**config.mk**
```make
export PLATFORM = ihp-sg13g2
export DESIGN_NAME = multiplication_unit
export DESIGN_NICKNAME = d
export VERILOG_FILES = /design/src/rtl/arith_pkg.sv /design/src/rtl/multiplication_unit_shift_add_step.sv /design/src/rtl/multiplication_unit.sv
export SDC_FILE = /design/constraint.sdc
export NUM_CORES = 1
export LEC_CHECK = 0
export ABC_CLOCK_PERIOD_IN_PS = 2800
export BUFFER_PORTS_ARGS = -buffer_cell sg13g2_buf_2
export CORE_ASPECT_RATIO = 1.4
export CORE_MARGIN = 22
export CORE_UTILIZATION = 45
export CTS_CLUSTER_DIAMETER = 60
export CTS_CLUSTER_SIZE = 5
export DETAILED_ROUTE_END_ITERATION = 8
export GPL_ROUTABILITY_DRIVEN = 0
export RECOVER_POWER = 50
export SYNTH_ARGS = -nofsm -noshare
export SYNTH_HDL_FRONTEND = slang
export SYNTH_SLANG_ARGS = --single-unit
export TNS_END_PERCENT = 100
```
**constraint.sdc**
```tcl
create_clock -name clk -period 2.8 [get_ports clk]
set_clock_uncertainty 0.1 [all_clocks]
set_input_delay 0.56 -clock clk [delete_from_list [all_inputs] [get_ports clk]]
set_output_delay 0.56 -clock clk [all_outputs]
set_load 0.01 [all_outputs]
```
**src/rtl/arith_pkg.sv**
```systemverilog
// Shared definitions for the arithmetic units: FSM state encoding and default operand width.
package arith_pkg;

    localparam int ARITH_WIDTH = 8;

    typedef enum logic [1:0] {
        IDLE   = 2'd0,
        CALC   = 2'd1,
        FINISH = 2'd2
    } arith_state_t;

endpackage

```
**src/rtl/multiplication_unit_shift_add_step.sv**
```systemverilog
// One combinational shift-and-add iteration: conditionally accumulate, then shift both operands.
module shift_add_step #(
    parameter int WIDTH = 8
) (
    input  logic [2*WIDTH-1:0] acc,
    input  logic [2*WIDTH-1:0] mcand,
    input  logic [WIDTH-1:0]   mplier,
    output logic [2*WIDTH-1:0] acc_next,
    output logic [2*WIDTH-1:0] mcand_next,
    output logic [WIDTH-1:0]   mplier_next
);

    // The product of two WIDTH-bit values always fits 2*WIDTH bits, so no carry out is kept.
    assign acc_next    = mplier[0] ? (acc + mcand) : acc;
    assign mcand_next  = mcand << 1;
    assign mplier_next = mplier >> 1;

endmodule

```
**src/rtl/multiplication_unit.sv**
```systemverilog
// Sequential unsigned shift-and-add multiplier: WIDTH iterations per operation, zero-operand shortcut.
module multiplication_unit
    import arith_pkg::*;
#(
    parameter int WIDTH = ARITH_WIDTH
) (
    input  logic                 clk,
    input  logic                 reset,
    input  logic                 start,
    input  logic [WIDTH-1:0]     multiplicand,
    input  logic [WIDTH-1:0]     multiplier,
    output logic [2*WIDTH-1:0]   product,
    output logic                 overflow,
    output logic                 busy,
    output logic                 done
);

    localparam int CNT_W = $clog2(WIDTH + 1);

    arith_state_t          state_reg;
    arith_state_t          state_next;
    logic [2*WIDTH-1:0]    acc_reg;
    logic [2*WIDTH-1:0]    mcand_reg;
    logic [WIDTH-1:0]      mplier_reg;
    logic [CNT_W-1:0]      count_reg;
    logic [2*WIDTH-1:0]    product_reg;
    logic                  overflow_reg;

    logic [2*WIDTH-1:0]    acc_next;
    logic [2*WIDTH-1:0]    mcand_next;
    logic [WIDTH-1:0]      mplier_next;
    logic                  zero_operand;
    logic                  last_iter;

    shift_add_step #(.WIDTH(WIDTH)) u_step (
        .acc         (acc_reg),
        .mcand       (mcand_reg),
        .mplier      (mplier_reg),
        .acc_next    (acc_next),
        .mcand_next  (mcand_next),
        .mplier_next (mplier_next)
    );

    assign zero_operand = (multiplicand == '0) || (multiplier == '0);
    assign last_iter    = (count_reg == CNT_W'(1));

    always_comb begin
        state_next = state_reg;
        busy       = (state_reg != IDLE);
        done       = (state_reg == FINISH);
        case (state_reg)
            IDLE:    if (start) state_next = zero_operand ? FINISH : CALC;
            CALC:    if (last_iter) state_next = FINISH;
            FINISH:  state_next = IDLE;
            default: state_next = IDLE;
        endcase
    end

    always_ff @(posedge clk) begin
        if (reset) begin
            state_reg    <= IDLE;
            acc_reg      <= '0;
            mcand_reg    <= '0;
            mplier_reg   <= '0;
            count_reg    <= '0;
            product_reg  <= '0;
            overflow_reg <= 1'b0;
        end else begin
            state_reg <= state_next;
            case (state_reg)
                IDLE: begin
                    if (start) begin
                        mcand_reg  <= {{WIDTH{1'b0}}, multiplicand};
                        mplier_reg <= multiplier;
                        acc_reg    <= '0;
                        count_reg  <= CNT_W'(WIDTH);
                        // Zero shortcut completes immediately, so the result is published now.
                        if (zero_operand) begin
                            product_reg  <= '0;
                            overflow_reg <= 1'b0;
                        end
                    end
                end
                CALC: begin
                    acc_reg    <= acc_next;
                    mcand_reg  <= mcand_next;
                    mplier_reg <= mplier_next;
                    count_reg  <= count_reg - CNT_W'(1);
                    if (last_iter) begin
                        product_reg  <= acc_next;
                        overflow_reg <= |acc_next[2*WIDTH-1:WIDTH];
                    end
                end
                default: ;
            endcase
        end
    end

    assign product  = product_reg;
    assign overflow = overflow_reg;

endmodule

```
**ihp-sg13g2_excerpts/config.mk**
```make
# From ihp-sg13g2/config.mk (excerpt)
# A value set with ?= is a default, which the design's own settings replace.
export DONT_USE_CELLS += \
sg13g2_lgcp_1 \
sg13g2_sighold \
sg13g2_slgcp_1 \
sg13g2_dfrbp_2
export IO_PLACER_V ?= Metal2
export IO_PLACER_H ?= Metal3
export CORE_MARGIN ?= 17.5
export PLACE_DENSITY ?= 0.65
export MIN_ROUTING_LAYER    ?= Metal2
export MAX_ROUTING_LAYER    ?= Metal5
```
**ihp-sg13g2_excerpts/tech.lef**
```lef
# From ihp-sg13g2/lef/sg13g2_tech.lef (excerpt)
LAYER Metal2
  TYPE ROUTING ;
  DIRECTION VERTICAL ;
  PITCH 0.48 ;
  WIDTH 0.20 ;
END Metal2
LAYER Metal3
  TYPE ROUTING ;
  DIRECTION HORIZONTAL ;
  PITCH 0.42 ;
  WIDTH 0.20 ;
END Metal3
LAYER Metal4
  TYPE ROUTING ;
  DIRECTION VERTICAL ;
  PITCH 0.48 ;
  WIDTH 0.20 ;
END Metal4
LAYER Metal5
  TYPE ROUTING ;
  DIRECTION HORIZONTAL ;
  PITCH 0.42 ;
  WIDTH 0.20 ;
END Metal5
# From ihp-sg13g2/lef/sg13g2_stdcell.lef (excerpt)
SITE CoreSite
  CLASS CORE ;
  SIZE 0.48 BY 3.78 ;
END CoreSite
```
**ihp-sg13g2_excerpts/setRC.tcl**
```tcl
# From ihp-sg13g2/setRC.tcl (excerpt)
# kohm/um and pF/um, for estimates until the routed wires are extracted.
set_layer_rc -layer Metal2 -resistance 2.53519E-03 -capacitance 1.69121E-04
set_layer_rc -layer Metal3 -resistance 1.54329E-03 -capacitance 1.82832E-04
set_layer_rc -layer Metal4 -resistance 6.31424E-04 -capacitance 1.66454E-04
set_layer_rc -layer Metal5 -resistance 6.84051E-04 -capacitance 8.57431E-05
set_wire_rc -signal -resistance 2.07259E-03 -capacitance 1.73072E-04
set_wire_rc -clock -resistance 2.48603E-03 -capacitance 1.44812E-04
```
**ihp-sg13g2_excerpts/cells.lib**
```liberty
/* Excerpt of the cell library that the flow read, with its values unchanged. Cells: for some kinds
   of gate, the type with the most instances after synthesis of the first run. Some cells of the
   worst setup path after synthesis of the first run are included. Delay tables are given for some
   arcs of that path. Where several tables fit an arc's edges, the slowest sets its delay; tables
   that set no delay on this path are left out. The other tables are samples, cut to their first
   index points. Other cells, attributes and tables are omitted. */
/* ihp-sg13g2/lib/sg13g2_stdcell_typ_1p20V_25C.lib */
library (sg13g2_stdcell_typ_1p20V_25C) {
  delay_model : table_lookup;
  capacitive_load_unit (1,pf);
  leakage_power_unit : "1pW";
  time_unit : "1ns";
  voltage_unit : "1V";
  nom_temperature : 25;
  nom_voltage : 1.2;
  operating_conditions (sg13g2_stdcell_typ_1p20V_25C) {
    process : 1;
    temperature : 25;
    voltage : 1.2;
  }
  lu_table_template (TIMING_DELAY_7x7ds1) {
    variable_1 : input_net_transition;
    variable_2 : total_output_net_capacitance;
  }
  power_lut_template (passive_POWER_7x1ds1) {
    variable_1 : input_transition_time;
  }
  cell (sg13g2_dfrbpq_1) {
    area : 48.9888;
    cell_leakage_power : 510.516;
    pin (Q) {
      direction : "output";
      function : "IQ";
      timing () {
        related_pin : "CLK";
        timing_sense : non_unate;
        timing_type : rising_edge;
        cell_fall (TIMING_DELAY_7x7ds1) {
          index_1 ("0.0186, 0.0966, 0.174, 0.3294, 0.6408, 1.263, 2.5074");
          index_2 ("0.001, 0.0234, 0.039, 0.0648, 0.108, 0.18, 0.3");
          values ( \
            "0.154285, 0.209118, 0.243731, 0.300859, 0.396453, 0.555453, 0.820278", \
            "0.191894, 0.246853, 0.281603, 0.338701, 0.434144, 0.593605, 0.857955", \
            "0.217177, 0.272107, 0.306819, 0.363899, 0.459339, 0.618299, 0.883161", \
            "0.253708, 0.308658, 0.343414, 0.400468, 0.495945, 0.654813, 0.919667", \
            "0.304544, 0.359502, 0.394272, 0.451322, 0.546755, 0.705678, 0.97054", \
            "0.373717, 0.428682, 0.463415, 0.520528, 0.615938, 0.774976, 1.03977", \
            "0.460282, 0.51517, 0.549932, 0.607023, 0.702482, 0.861511, 1.12629" \
          );
        }
      }
    }
    pin (CLK) {
      direction : "input";
      capacitance : 0.00276968;
      rise_capacitance : 0.00296935;
      fall_capacitance : 0.00253673;
      internal_power () {
        rise_power (passive_POWER_7x1ds1) {
          index_1 ("0.0186, 0.0966");
          values ( \
            "0.0110468, 0.0106605" \
          );
        }
      }
    }
    pin (D) {
      direction : "input";
      capacitance : 0.00141962;
      rise_capacitance : 0.00140953;
      fall_capacitance : 0.00142972;
    }
    pin (RESET_B) {
      direction : "input";
      capacitance : 0.00508666;
      rise_capacitance : 0.00509659;
      fall_capacitance : 0.00507838;
    }
    ff (IQ,IQN) {
      clear : "RESET_B'";
      clocked_on : "CLK";
      next_state : "D";
    }
  }
  cell (sg13g2_mux2_2) {
    area : 19.9584;
    pin (X) {
      direction : "output";
      function : "(!S*A0)+(S*A1)";
      timing () {
        related_pin : "S";
        timing_sense : positive_unate;
        timing_type : combinational;
        when : "(!A0 * A1)";
        cell_fall (TIMING_DELAY_7x7ds1) {
          index_1 ("0.0186, 0.0966, 0.174, 0.3294, 0.6408, 1.263, 2.5074");
          index_2 ("0.001, 0.0468, 0.078, 0.1296, 0.216, 0.36, 0.6");
          values ( \
            "0.129359, 0.208098, 0.245825, 0.305099, 0.401617, 0.561606, 0.827789", \
            "0.16078, 0.239513, 0.277549, 0.336717, 0.43339, 0.593449, 0.860206", \
            "0.184982, 0.264767, 0.302877, 0.362261, 0.45912, 0.619209, 0.885455", \
            "0.22366, 0.306787, 0.345415, 0.405203, 0.502309, 0.662273, 0.928614", \
            "0.281418, 0.371096, 0.410847, 0.471371, 0.568473, 0.729071, 0.995039", \
            "0.359791, 0.461775, 0.503719, 0.566228, 0.663517, 0.823924, 1.09", \
            "0.466823, 0.587272, 0.633691, 0.699675, 0.7999, 0.959665, 1.22613" \
          );
        }
      }
      timing () {
        related_pin : "S";
        timing_sense : negative_unate;
        timing_type : combinational;
        when : "(A0 * !A1)";
        cell_fall (TIMING_DELAY_7x7ds1) {
          index_1 ("0.0186, 0.0966, 0.174, 0.3294, 0.6408, 1.263, 2.5074");
          index_2 ("0.001, 0.0468, 0.078, 0.1296, 0.216, 0.36, 0.6");
          values ( \
            "0.15996, 0.238554, 0.27659, 0.335951, 0.43254, 0.592519, 0.858846", \
            "0.193317, 0.272163, 0.310003, 0.369416, 0.466192, 0.626262, 0.892759", \
            "0.214624, 0.293276, 0.331283, 0.390525, 0.48729, 0.647503, 0.913652", \
            "0.245266, 0.323874, 0.36169, 0.42102, 0.517797, 0.677954, 0.944068", \
            "0.28999, 0.36845, 0.406695, 0.465923, 0.56268, 0.722743, 0.98889", \
            "0.352524, 0.431608, 0.469421, 0.528779, 0.62552, 0.785975, 1.05203", \
            "0.437078, 0.517357, 0.555379, 0.61486, 0.71183, 0.872073, 1.13843" \
          );
        }
      }
    }
    pin (A0) {
      direction : "input";
      capacitance : 0.00277208;
      rise_capacitance : 0.00281155;
      fall_capacitance : 0.0027326;
    }
    pin (A1) {
      direction : "input";
      capacitance : 0.00287527;
      rise_capacitance : 0.00291488;
      fall_capacitance : 0.00283566;
    }
    pin (S) {
      direction : "input";
      capacitance : 0.00504218;
      rise_capacitance : 0.0050886;
      fall_capacitance : 0.00499575;
    }
  }
  cell (sg13g2_nand2_1) {
    area : 7.2576;
    cell_leakage_power : 81.2456;
    pin (Y) {
      direction : "output";
      function : "!(A*B)";
    }
    pin (A) {
      direction : "input";
      capacitance : 0.00288593;
      rise_capacitance : 0.00292764;
      fall_capacitance : 0.00284422;
    }
    pin (B) {
      direction : "input";
      capacitance : 0.00297812;
      rise_capacitance : 0.00309603;
      fall_capacitance : 0.0028602;
    }
  }
  cell (sg13g2_nor2_1) {
    area : 7.2576;
    cell_leakage_power : 82.9235;
    pin (Y) {
      direction : "output";
      function : "!(A+B)";
    }
    pin (A) {
      direction : "input";
      capacitance : 0.00304068;
      rise_capacitance : 0.00301218;
      fall_capacitance : 0.00306918;
    }
    pin (B) {
      direction : "input";
      capacitance : 0.00291906;
      rise_capacitance : 0.00299277;
      fall_capacitance : 0.00284534;
    }
  }
}
```
# Word level (Yosys, flattened, before mapping)
# Cells that the tools add are included.
[classes]
addsub = 2
eq_ne = 6
mux = 21
n_reduce_logical = 10
[op_table]
columns = ["operator", "n"]
rows = [
  ["16-bit two-way mux", 6],
  ["16-bit case mux with 2 select lines", 3],
  ["16-bit adder", 1],
  ["8-bit zero test", 2],
  ["8-bit case mux with 2 select lines", 1],
  ["8-bit two-way mux", 1],
  ["4-bit case mux with 2 select lines", 1],
  ["8-bit OR reduction", 1],
  ["2-bit two-way mux", 3],
  ["2-bit != test, second input constant", 3],
  ["4-bit by 1-bit equality test with 1-bit output, second input constant", 1],
  ["4-bit two-way mux", 1],
  ["2-bit case mux with 2 select lines", 1],
  ["2-bit AND reduction", 2],
  ["4-bit AND reduction", 1],
  ["2-bit nonzero test", 2],
  ["4-bit by 1-bit subtractor with 4-bit output, second input constant", 1],
  ["1-bit two-way mux", 3],
  ["2-bit by 1-bit equality test with 1-bit output, second input constant", 1],
  ["2-bit equality test, second input constant", 1],
  ["2-bit zero test", 1],
  ["1-bit case mux with 2 select lines", 1],
  ["1-bit logical OR", 1],
]
[word_totals]
regBits = 63
in_bits = 19
out_inout_bits = 19
wordCells = 46

# Longest topological paths before layout
# Gate-level depths: netlist of the first run.
[logic_depth]
word_depth = 5
ltp_mapped = 14
ltp_nobuf = 12

# By module
# Synthesis of the first run repeated with hierarchy kept, for this count alone.
[unflattened]
hier_cells = 444
hier_area_um2 = 7011.6
[modules_own_cells]
columns = ["mod", "n_inst", "cells_per_inst", "area_per_inst_um2"]
rows = [
  ["multiplication_unit", 1, 297, 5538.4],
  ["shift_add_step", 1, 147, 1473.2],
]

# Least setup slack after synthesis of the first run
# No wires, ideal clock.
[synth_path]
path_type = "reg-to-reg"
from = "reg mcand_reg[1]"
to = "reg overflow_reg (netlist: overflow)"
setup_ns = 0.136
arrival_time_ns = 2.204
path_slack_ns = 0.361
stages_incl_launch_ff = 14
path_buffers = 1
synth_period_minus_slack_ns = 2.439
path_cell_list = "dfrbpq_1 > or2_1 > a221oi_1 > o21ai_1 > a221oi_1 > o21ai_1 > buf_4 > a221oi_1 > a21oi_1 > a221oi_1 > mux2_2 > mux2_2 > nor4_2 > a221oi_1"
[synth_between]
elab_chain_len = 5
[synth_lines]
columns = ["element", "line_no", "text"]
rows = [
  ["start, declared", "multiplication_unit.sv:23", "logic [2*WIDTH-1:0] mcand_reg;"],
  ["start signal, assigned", "multiplication_unit.sv:73", "mcand_reg <= {{WIDTH{1'b0}}, multiplicand};"],
  ["start signal, assigned", "multiplication_unit.sv:86", "mcand_reg <= mcand_next;"],
  ["16-bit adder", "multiplication_unit_shift_add_step.sv:14", "assign acc_next = mplier[0] ? (acc + mcand) : acc;"],
  ["16-bit two-way mux", "multiplication_unit_shift_add_step.sv:14", ""],
  ["8-bit OR reduction", "multiplication_unit.sv:91", "overflow_reg <= |acc_next[2*WIDTH-1:WIDTH];"],
  ["1-bit two-way mux", "multiplication_unit.sv:89", "if (last_iter) begin"],
  ["1-bit case mux with 2 select lines", "multiplication_unit.sv:70", "case (state_reg)"],
  ["end signal, assigned", "multiplication_unit.sv:91", ""],
  ["end, declared", "multiplication_unit.sv:27", "logic overflow_reg;"],
]
# No other way between the ends. The select of a mux whose other input is x is not followed.
# A chain may end at the register's enable or synchronous reset.

# Worst setup path in the final report of the first run
# Ends and elaborated chain as after synthesis.

# The excerpt's cells in the synthesized netlist of the first run
[synth_cells_by_type]
columns = ["lib_cell", "n", "area_um2"]
rows = [
  ["nor2_1", 90, 653.2],
  ["nand2_1", 77, 558.8],
  ["dfrbpq_1", 63, 3086.3],
  ["mux2_2", 3, 59.9],
  ["other types (28)", 293, 2880.5],
  ["all cells", 526, 7238.7],
]

# Cell delays on the worst setup path before layout of the first run
# No wires, ideal clock.
[synth_launch]
path_type = "reg-to-reg"
launch_clk_at_ns = 0.0000
[synth_arcs]
columns = ["lib_cell", "arc", "edges", "input_transition_ns", "fanout", "load_pF", "cell_delay_ns"]
rows = [
  ["dfrbpq_1", "CLK -> Q", "rise -> fall", 0.0000, 5, 0.0165, 0.1832],
  ["or2_1", "A -> X", "fall -> fall", 0.0589, 2, 0.0057, 0.1214],
  ["a221oi_1", "B1 -> Y", "fall -> rise", 0.0361, 3, 0.0099, 0.1818],
  ["o21ai_1", "A1 -> Y", "rise -> fall", 0.1925, 4, 0.0117, 0.1497],
  ["a221oi_1", "B2 -> Y", "fall -> rise", 0.1048, 4, 0.0136, 0.2519],
  ["o21ai_1", "A2 -> Y", "rise -> fall", 0.2384, 1, 0.0036, 0.0969],
  ["buf_4", "A -> X", "fall -> fall", 0.0588, 6, 0.0175, 0.0933],
  ["a221oi_1", "A1 -> Y", "fall -> rise", 0.0297, 3, 0.0088, 0.1806],
  ["a21oi_1", "A2 -> Y", "rise -> fall", 0.1789, 1, 0.0030, 0.1025],
  ["a221oi_1", "B2 -> Y", "fall -> rise", 0.0570, 4, 0.0138, 0.2362],
  ["mux2_2", "S -> X", "rise -> fall", 0.2399, 3, 0.0102, 0.2434],
  ["mux2_2", "S -> X", "fall -> fall", 0.0477, 2, 0.0086, 0.1541],
  ["nor4_2", "B -> Y", "fall -> rise", 0.0452, 1, 0.0031, 0.1276],
  ["a221oi_1", "B2 -> Y", "rise -> fall", 0.0940, 1, 0.0014, 0.0810],
]
[synth_capture]
arrival_time_ns = 2.2037
required_time_ns = 2.5644
path_slack_ns = 0.3607

==> results.yml, run 1 <==
run_status:
  outcome: "complete, but fails checks"
  violations: "max-fanout violations"
detailed_routing:
  drtAntennaViolNets: 0
  drc: 0
  wl_per_cell_microns: 22.2
  viasPerCell: 5.95
  first_pass_iters: 4
  drt-total-wl_microns: 14300
  drtIter0Drc: 180
  dr_total_vias: 3836
place:
  placed_area_sq_um: 8010
  post-dp-hpwl_microns: 11300
  io_buffer_count: 37
power:
  comb_power_share_pct: 7.5
  power.share.clock_pct: 44.4
  p_leak_nw: 472
  power_density_nw_per_um2: 304
  p_sw_share_pct: 18.0
  internal-power_mw: 2.18
  p_seq_share_pct: 48.1
  vdd_ir_drop_max_mv: 5.92
  power_switching_mw: 0.478
clock_tree:
  cts_max_level: 4
  clock_latency_ps: 300
  clkSlewWorstSetupHoldPaths_ps: 30
  cts_max_path_buffers: 2
  numCtsBuffers: 17
  postCtsHoldBufs: 0
  post_cts_resize_count: 0
  cts_tree: "built"
  numClockSinks: 63
  cts_root_buf: "buf_8"
synth:
  ys_warn_count: 1
  synth_area_sq_um: 7240
  synthFlopType: "dfrbpq_1"
  yosysMostFrequentCell: "nor2_1"
  yosys.area.top_type: "dfrbpq_1"
  seq_area_frac_synth_pct: 42.6
  synth_area_leaders: "dfrbpq_1, nor2_1, a21oi_1, nand2_1, buf_1"
  synth_common_cells: "nor2_1, nand2_1, dfrbpq_1"
  syn_avg_cell_area_sq_um: 13.8
  synth_top_area_share_pct: 42.6
  synth_seq_cells: 63
  synth_cell_types: 32
  syn_inst: 526
die:
  initial_utilization_pct: 45.9
  taps: 0
  rows: 39
  ioPinCount: 38
  die-area_sq_um: 29300
  die_h_microns: 194
  core_sq_um: 15800
  die_w_microns: 151
timing:
  slew_headroom_pct: 84.6
  tightest_slew_ps: 386
  drv_fanout: 1
  finalCritPeriodShare_pct: 92.2
  slew_viol_final: 0
  rsz0062_at_grt: "false"
  max_freq_mhz: 387
  layout_min_cycle_time_ps: 2580
  hold_viol: 0
  setup_tns_ps: 0
  finalSetupViolations: 0
global_route:
  antenna_found_initial: 0
  grtUsageTotal_pct: 7.13
  grt_max_degree: 17
  grt_pass1_wl_microns: 23400
  grt_overflow: 0
  grt_pass1_vias: 3788
critical_path:
  r2r_end: "overflow"
  cp-start-kind: "flip-flop"
  reg2reg_depth: 12
  crit_fanout: 5
  worst_setup_path_end_kind: "flip-flop"
  cp.arrival_ps: 2640
  rrSetupSlack_ps: 220
  crit_type: "flip-flop to flip-flop"
  timing.rr.start: "mcand_reg[1]"
  worstPathRequired_ps: 2860
min_path:
  hold-path-endpoint: "product[5]"
  hp-class: "flip-flop to flip-flop"
  holdPathStages: 2
  hp-start: "product[5]"
flow_run:
  drv_cap: 0
final_layout:
  n_antenna_cell: 0
  fin_area_sq_um: 8750
  drive_above_1_share_pct: 6.20
  nNetsFinal: 665
  n_fill_cell: 937
  syn2layout_area_growth_pct: 20.9
[layout make-up]
type                       count  area, sq um  area share (%)
inverter                      15         81.6           0.933
clock inverter                 1         5.44          0.0622
multi-input combinational    403         3730            42.7
clock buffer                  17          749            8.56
sequential                    63         3090            35.3
tie                           63          457            5.23
timing repair buffer          83          635            7.26
[placed cells by master, fill, tap and decap left out, drive strengths merged, types with 15 or more instances in the layout]
cell type	instances
buf	100
a21oi	63
o21ai	25
nor3	15
tiehi	63
dfrbpq	63
inv	16
a22oi	20
nand2	77
nor2	90
[metal layers]
layer | GRT usage (%) | wire (microns) | vias to the layer above
Metal5 | 0 | 0 | -
Metal4 | 0.350 | 709 | 0
Metal3 | 10.1 | 5810 | 115
Metal1 | - | - | 2020
Metal2 | 19.1 | 7820 | 1701
[repair_timing]
action	in CTS	in global routing
hold endpoints to repair	0	0
setup endpoints to repair	0	1
setup buffers	0	2
[stage by stage]
stage / setup WS, ps / std cells / power [mW] / hold WS (ps) / utilization (%)
floorplan: 361 / 588 / 1.42 / 184 / -
global placement: 261 / 625 / 1.48 / 186 / 50.8
detailed placement: 196 / 625 / 1.49 / 193 / 50.8
CTS: 193 / 643 / 2.68 / 201 / 55.6
global route: 25.3 / 645 / 2.75 / 218 / 55.4
finish: 218 / 645 / 2.66 / 195 / 55.4
[worst max-delay path by stage]
stage / from / endpoint / slack, ps / depth (start not counted)
3_3_place_gp: mcand_reg[1] / overflow / 260 / 12
2_1_floorplan: mcand_reg[1] / overflow / 360 / 13
3_5_place_dp: mcand_reg[1] / overflow / 200 / 12
6_report: mcand_reg[1] / overflow / 220 / 12
4_1_cts: mcand_reg[1] / overflow / 190 / 12
5_1_grt: mcand_reg[1] / overflow / 30 / 12
[logic make-up (layout without fill, tap and decap cells)]
group | after synthesis | in the layout | synth area share, %
XOR/XNOR | 21 | 21 | 4.21
buffers and inverters | 59 | 116 | 5.69
AO/OA/AOI/OAI | 125 | 125 | 17.3
other | 1 | 63 | 0.100
flip-flops | 63 | 63 | 42.6
multiplexers | 7 | 7 | 1.83
AND/OR/NAND/NOR | 250 | 250 | 28.2
[critical path, stage by stage (launching register included)]
cell and delay [ps]:
dfrbpq_1 210, or2_1 130, a221oi_1 200, o21ai_1 170, a221oi_1 260, o21ai_1 150
a221oi_1 250, a21oi_1 120, a221oi_1 210, mux2_2 240, mux2_2 160, nor4_2 150
a221oi_1 100
[power by group through the flow]
stage	Sequential, mW	Clock (mW)	Combinational [mW]
CTS	1.28	1.20	0.199
global route	1.28	1.24	0.226
detailed placement	1.29	0	0.198
finish	1.28	1.18	0.199
global placement	1.29	0	0.197
floorplan	1.28	0	0.141
Power figures use the tool's default switching activity.
==> inputs of run 2 (changes only) <==
CTS_BUF_LIST = sg13g2_buf_16   (was unset)
==> run 2 against run 1 <==
Fmax down 2.5%. Non-clock buffer count down 2. The flow still finishes with violations (max-fanout violations). Die area unchanged. Largest cell class unchanged.
==> results.yml, run 2 (synthesis gave the netlist of run 1 again) <==
run_status:
  outcome: "complete, but fails checks"
  violations: "max-fanout violations"
clock_tree:
  clock_latency_ps: 220
  cts_root_buf: "buf_16"
  cts_max_level: 4
  cts_max_path_buffers: 2
  clkSlewWorstSetupHoldPaths_ps: 20
  cts_setup_buffers: 0
  numClockSinks: 63
  post_cts_resize_count: 0
  cts_tree: "built"
  numCtsBuffers: 17
  postCtsHoldBufs: 0
timing:
  max_freq_mhz: 378
  finalCritPeriodShare_pct: 94.6
  layout_min_cycle_time_ps: 2650
  slew_headroom_pct: 84.9
  tightest_slew_ps: 378
  rsz0062_at_grt: "false"
  finalSetupViolations: 0
  setup_tns_ps: 0
  drv_fanout: 1
  slew_viol_final: 0
  hold_viol: 0
detailed_routing:
  drtIter0Drc: 190
  first_pass_iters: 4
  wl_metal4_microns: 612
  wl_per_cell_microns: 22.3
  drtAntennaViolNets: 0
  drc: 0
  drt-total-wl_microns: 14300
  wl_metal2_microns: 7820
  dr_wl_metal3_microns: 5870
  viasPerCell: 5.95
  dr_total_vias: 3827
global_route:
  grt_pass1_vias: 3762
  grt_max_degree: 17
  antenna_found_initial: 0
  grt_overflow: 0
  grtUsageTotal_pct: 7.10
  grt_pass1_wl_microns: 23300
power:
  p_seq_share_pct: 47.7
  power_switching_mw: 0.478
  p_leak_nw: 473
  comb_power_share_pct: 7.4
  power_density_nw_per_um2: 306
  power.share.clock_pct: 44.9
  finalPower_mw: 2.68
  p_sw_share_pct: 17.9
  internal-power_mw: 2.20
  vdd_ir_drop_max_mv: 4.12
flow_run:
  drv_cap: 0
final_layout:
  layout.cells.non_filler: 643
  nNetsFinal: 663
  n_fill_cell: 934
  drive_above_1_share_pct: 6.07
  syn2layout_area_growth_pct: 20.9
  mostFrequentLayoutCell: "nor2_1"
  finish.utilization_pct: 55.5
  n_antenna_cell: 0
  final_cell_mix: "nor2_1, nand2_1, buf_1, dfrbpq_1, tiehi"
die:
  die-area_sq_um: 29300
  rows: 39
  die_w_microns: 151
  die_h_microns: 194
  core_sq_um: 15800
  taps: 0
  ioPinCount: 38
  initial_utilization_pct: 45.9
min_path:
  hp-class: "flip-flop to flip-flop"
critical_path:
  critPathMaxStageDelay_ps: 300
  worst_setup_path_end_kind: "flip-flop"
  cpMostUsedCell: "a221oi_1"
  crit_type: "flip-flop to flip-flop"
  crit_fanout: 5
  worstPathRequired_ps: 2780
  cp.arrival_ps: 2630
  crit_slowest_cell: "a221oi_1"
  cp-start-kind: "flip-flop"
  path_cells: "or2_1, a221oi_1, o21ai_1, a221oi_1, o21ai_1, a221oi_1, a21oi_1, a221oi_1, mux2_2, mux2_2, nor4_2, a221oi_1"
place:
  io_buffer_count: 37
  place_inst: 625
  post-dp-hpwl_microns: 11300
run 2: worst max-delay path: cells and delay by family, from the launching register on:
kind / cells / cell delay (ps)
AO/OA/AOI/OAI: 8 / 1530
flip-flops: 1 / 210
multiplexers: 2 / 400
AND/OR/NAND/NOR: 2 / 280
run 2: metrics by stage:
| step | hold WS [ps] | setup WS (ps) | instance area [sq um] |
|---|---|---|---|
| CTS | 200 | 211 | 8790 |
| global route | 217 | 10.5 | 8750 |
| finish | 194 | 152 | 8750 |
| global placement | 186 | 261 | 8010 |
| floorplan | 184 | 361 | 7690 |
| detailed placement | 193 | 196 | 8010 |
run 2: power by group through the flow:
stage	combinational, mW	clock (mW)	sequential [mW]
2_1_floorplan	0.141	0	1.28
3_3_place_gp	0.197	0	1.29
3_5_place_dp	0.198	0	1.29
4_1_cts	0.199	1.22	1.28
5_1_grt	0.226	1.26	1.28
6_report	0.198	1.20	1.28
run 2: layer usage:
layer   track usage (%)  vias up  part of all wire [%]
Metal5                0        -                     0
Metal4            0.207        0                   4.3
Metal2             18.9     1703                    55
Metal3             10.3      111                    41
Metal1                -     2013                     -
run 2: path summary, 6_finish.rpt:
kind / start / endpoint / slack, ps / cells after the start
min: product[5] / product[5] / 190 / 2
min reg2reg: product[5] / product[5] / 190 / 2
max reg2reg: mcand_reg[1] / overflow / 150 / 12
max: mcand_reg[1] / overflow / 150 / 12
run 2: area by class of cell:
cell class,instances,area (sq um),share of cell area [%]
clock inverters,1,5.44,0.0622
clock buffers,17,771,8.81
multi-input cells,403,3730,42.7
repair buffers,81,619,7.07
flip-flops and latches,63,3090,35.3
tie cells,63,457,5.22
inverters,15,81.6,0.933
==> inputs of run 3 (changes only) <==
CORE_UTILIZATION = 60   (was 45)
PLACE_DENSITY = 0.82   (was unset)
SETUP_SLACK_MARGIN = 0.05   (was unset)
==> run 3 against run 2 <==
The flow still finishes with violations (max-fanout violations). Design area is 0.83% higher. Sequential cell count stayed put. Clock power hardly changed. Combinational power is 2% higher. Power is 0.17% higher. Clock-buffer cell count stayed put. Fmax is 0.69% lower. Wire length is 0.64% higher. Die area is 19% lower. Sequential share of layout area is 0.29 points lower. First-iteration DRC count is 15% lower. Worst setup slack worse by 18 ps. Largest cell class unchanged. Largest power group unchanged. Highest routed layer is now Metal5.
==> results.yml, run 3 (synthesis gave the netlist of run 1 again) <==
run_status:
  outcome: "complete, but fails checks"
  violations: "max-fanout violations"
timing:
  finalCritPeriodShare_pct: 95.2
  drv_fanout: 1
  layout_setup_ws_ps: 133
  layout_min_cycle_time_ps: 2670
  max_freq_mhz: 375
  timing.hold.ws_ps: 192
  finalSetupViolations: 0
  slew_viol_final: 0
  setup_tns_ps: 0
  rsz0062_at_grt: "false"
  tightest_slew_ps: 404
  hold_viol: 0
  slew_headroom_pct: 83.9
critical_path:
  crit_fanout: 6
  timing.rr.start: "mcand_reg[1]"
  cp-start-kind: "flip-flop"
  worst_setup_path_end_kind: "flip-flop"
  reg2reg_depth: 12
  crit_type: "flip-flop to flip-flop"
  cp.arrival_ps: 2650
  rrSetupSlack_ps: 130
  worstPathRequired_ps: 2780
  r2r_end: "overflow"
final_layout:
  syn2layout_area_growth_pct: 21.9
  drive_above_1_share_pct: 6.13
  n_fill_cell: 574
  final_cell_mix: "nor2_1, nand2_1, buf_1, dfrbpq_1, tiehi"
  seq_area_sq_um: 3090
  multiInputGateArea_sq_um: 3730
  layout.cells.non_filler: 652
  nNetsFinal: 672
  mostFrequentLayoutCell: "nor2_1"
  n_antenna_cell: 0
detailed_routing:
  drtAntennaViolNets: 0
  dr_total_vias: 3948
  drtIter0Drc: 161
  viasPerCell: 6.06
  wl_per_cell_microns: 22.1
  drc: 0
  first_pass_iters: 5
  drt-total-wl_microns: 14400
clock_tree:
  clock_latency_ps: 220
  postCtsHoldBufs: 0
  numCtsBuffers: 17
  numClockSinks: 63
  cts_root_buf: "buf_16"
  cts_tree: "built"
  cts_max_path_buffers: 2
  clkSlewWorstSetupHoldPaths_ps: 20
  cts_max_level: 4
die:
  rows: 34
  die-area_sq_um: 23800
  ioPinCount: 38
  core_sq_um: 11900
  initial_utilization_pct: 60.8
  taps: 0
  die_w_microns: 137
  die_h_microns: 174
flow_run:
  drv_cap: 0
power:
  finalPower_mw: 2.68
  power_density_nw_per_um2: 304
  p_leak_nw: 237
  vdd_ir_drop_max_mv: 4.76
min_path:
  hold-path-endpoint: "product[5]"
  holdPathStages: 2
  hp-start: "product[5]"
  hp-class: "flip-flop to flip-flop"
place:
  post-dp-hpwl_microns: 10900
  io_buffer_count: 37
  place_inst: 624
  place_ws_ps: 121
global_route:
  grt_max_degree: 17
  antenna_found_initial: 0
  grtUsageTotal_pct: 8.48
  grt_pass1_vias: 3655
  grt_pass1_wl_microns: 23100
  grt_overflow: 0
[run 3: changes by cell type in the layout (fill, tap and decap cells not counted)]
cell / change
buf_4: +1
buf_1: +8
[run 3: power breakdown]
part / total (mW) / switching, mW / internal (mW)
registers: 1.28 / 0.0189 / 1.26
logic: 0.202 / 0.136 / 0.0662
clock network: 1.20 / 0.327 / 0.874
[run 3: how the worst max path moves through the flow]
stage | start | end | slack, ps | cells past startpoint
6_report | mcand_reg[1] | overflow | 130 | 12
5_1_grt | mcand_reg[1] | overflow | 20 | 12
4_1_cts | mcand_reg[1] | overflow | 90 | 12
3_5_place_dp | mcand_reg[1] | overflow | 120 | 12
3_3_place_gp | mcand_reg[1] | overflow | 230 | 12
2_1_floorplan | mcand_reg[1] | overflow | 360 | 13
[run 3: critical path: stages, from the launching register on]
cell      delay, ps
dfrbpq_1        210
or2_1           130
a221oi_1        210
o21ai_1         170
a221oi_1        240
o21ai_1         220
a221oi_1        270
a21oi_1         130
a221oi_1        210
mux2_2          240
mux2_2          160
nor4_2          150
a221oi_1        100
[run 3: metrics by stage]
step                      cell area, sq um  utilization, %
after floorplan                       7690               -
after global placement                8010            67.3
after detailed placement              8010            67.3
after CTS                             8790            73.8
after global routing                  8830            74.1
final                                 8830            74.1
[run 3: metal layers]
metal / up-vias / global-route usage, % / routed length, microns
Metal1: 2033 / - / -
Metal2: 1727 / 25.0 / 8130
Metal3: 186 / 10.7 / 5280
Metal4: 2 / 0.157 / 986
Metal5: - / 0 / 1
[run 3: cell type report]
type / instances / share of cell area, %
clock buffer: 17 / 8.74
timing repair buffer: 90 / 7.83
inverter: 15 / 0.925
sequential: 63 / 35.0
clock inverter: 1 / 0.0617
multi-input combinational: 403 / 42.3
tie: 63 / 5.18
[run 3: timing repair]
item                       4_1_cts  5_1_grt
gates resized for setup          0        0
setup buffers                    0       10
hold endpoints to repair         0        0
setup endpoints to repair        0        3
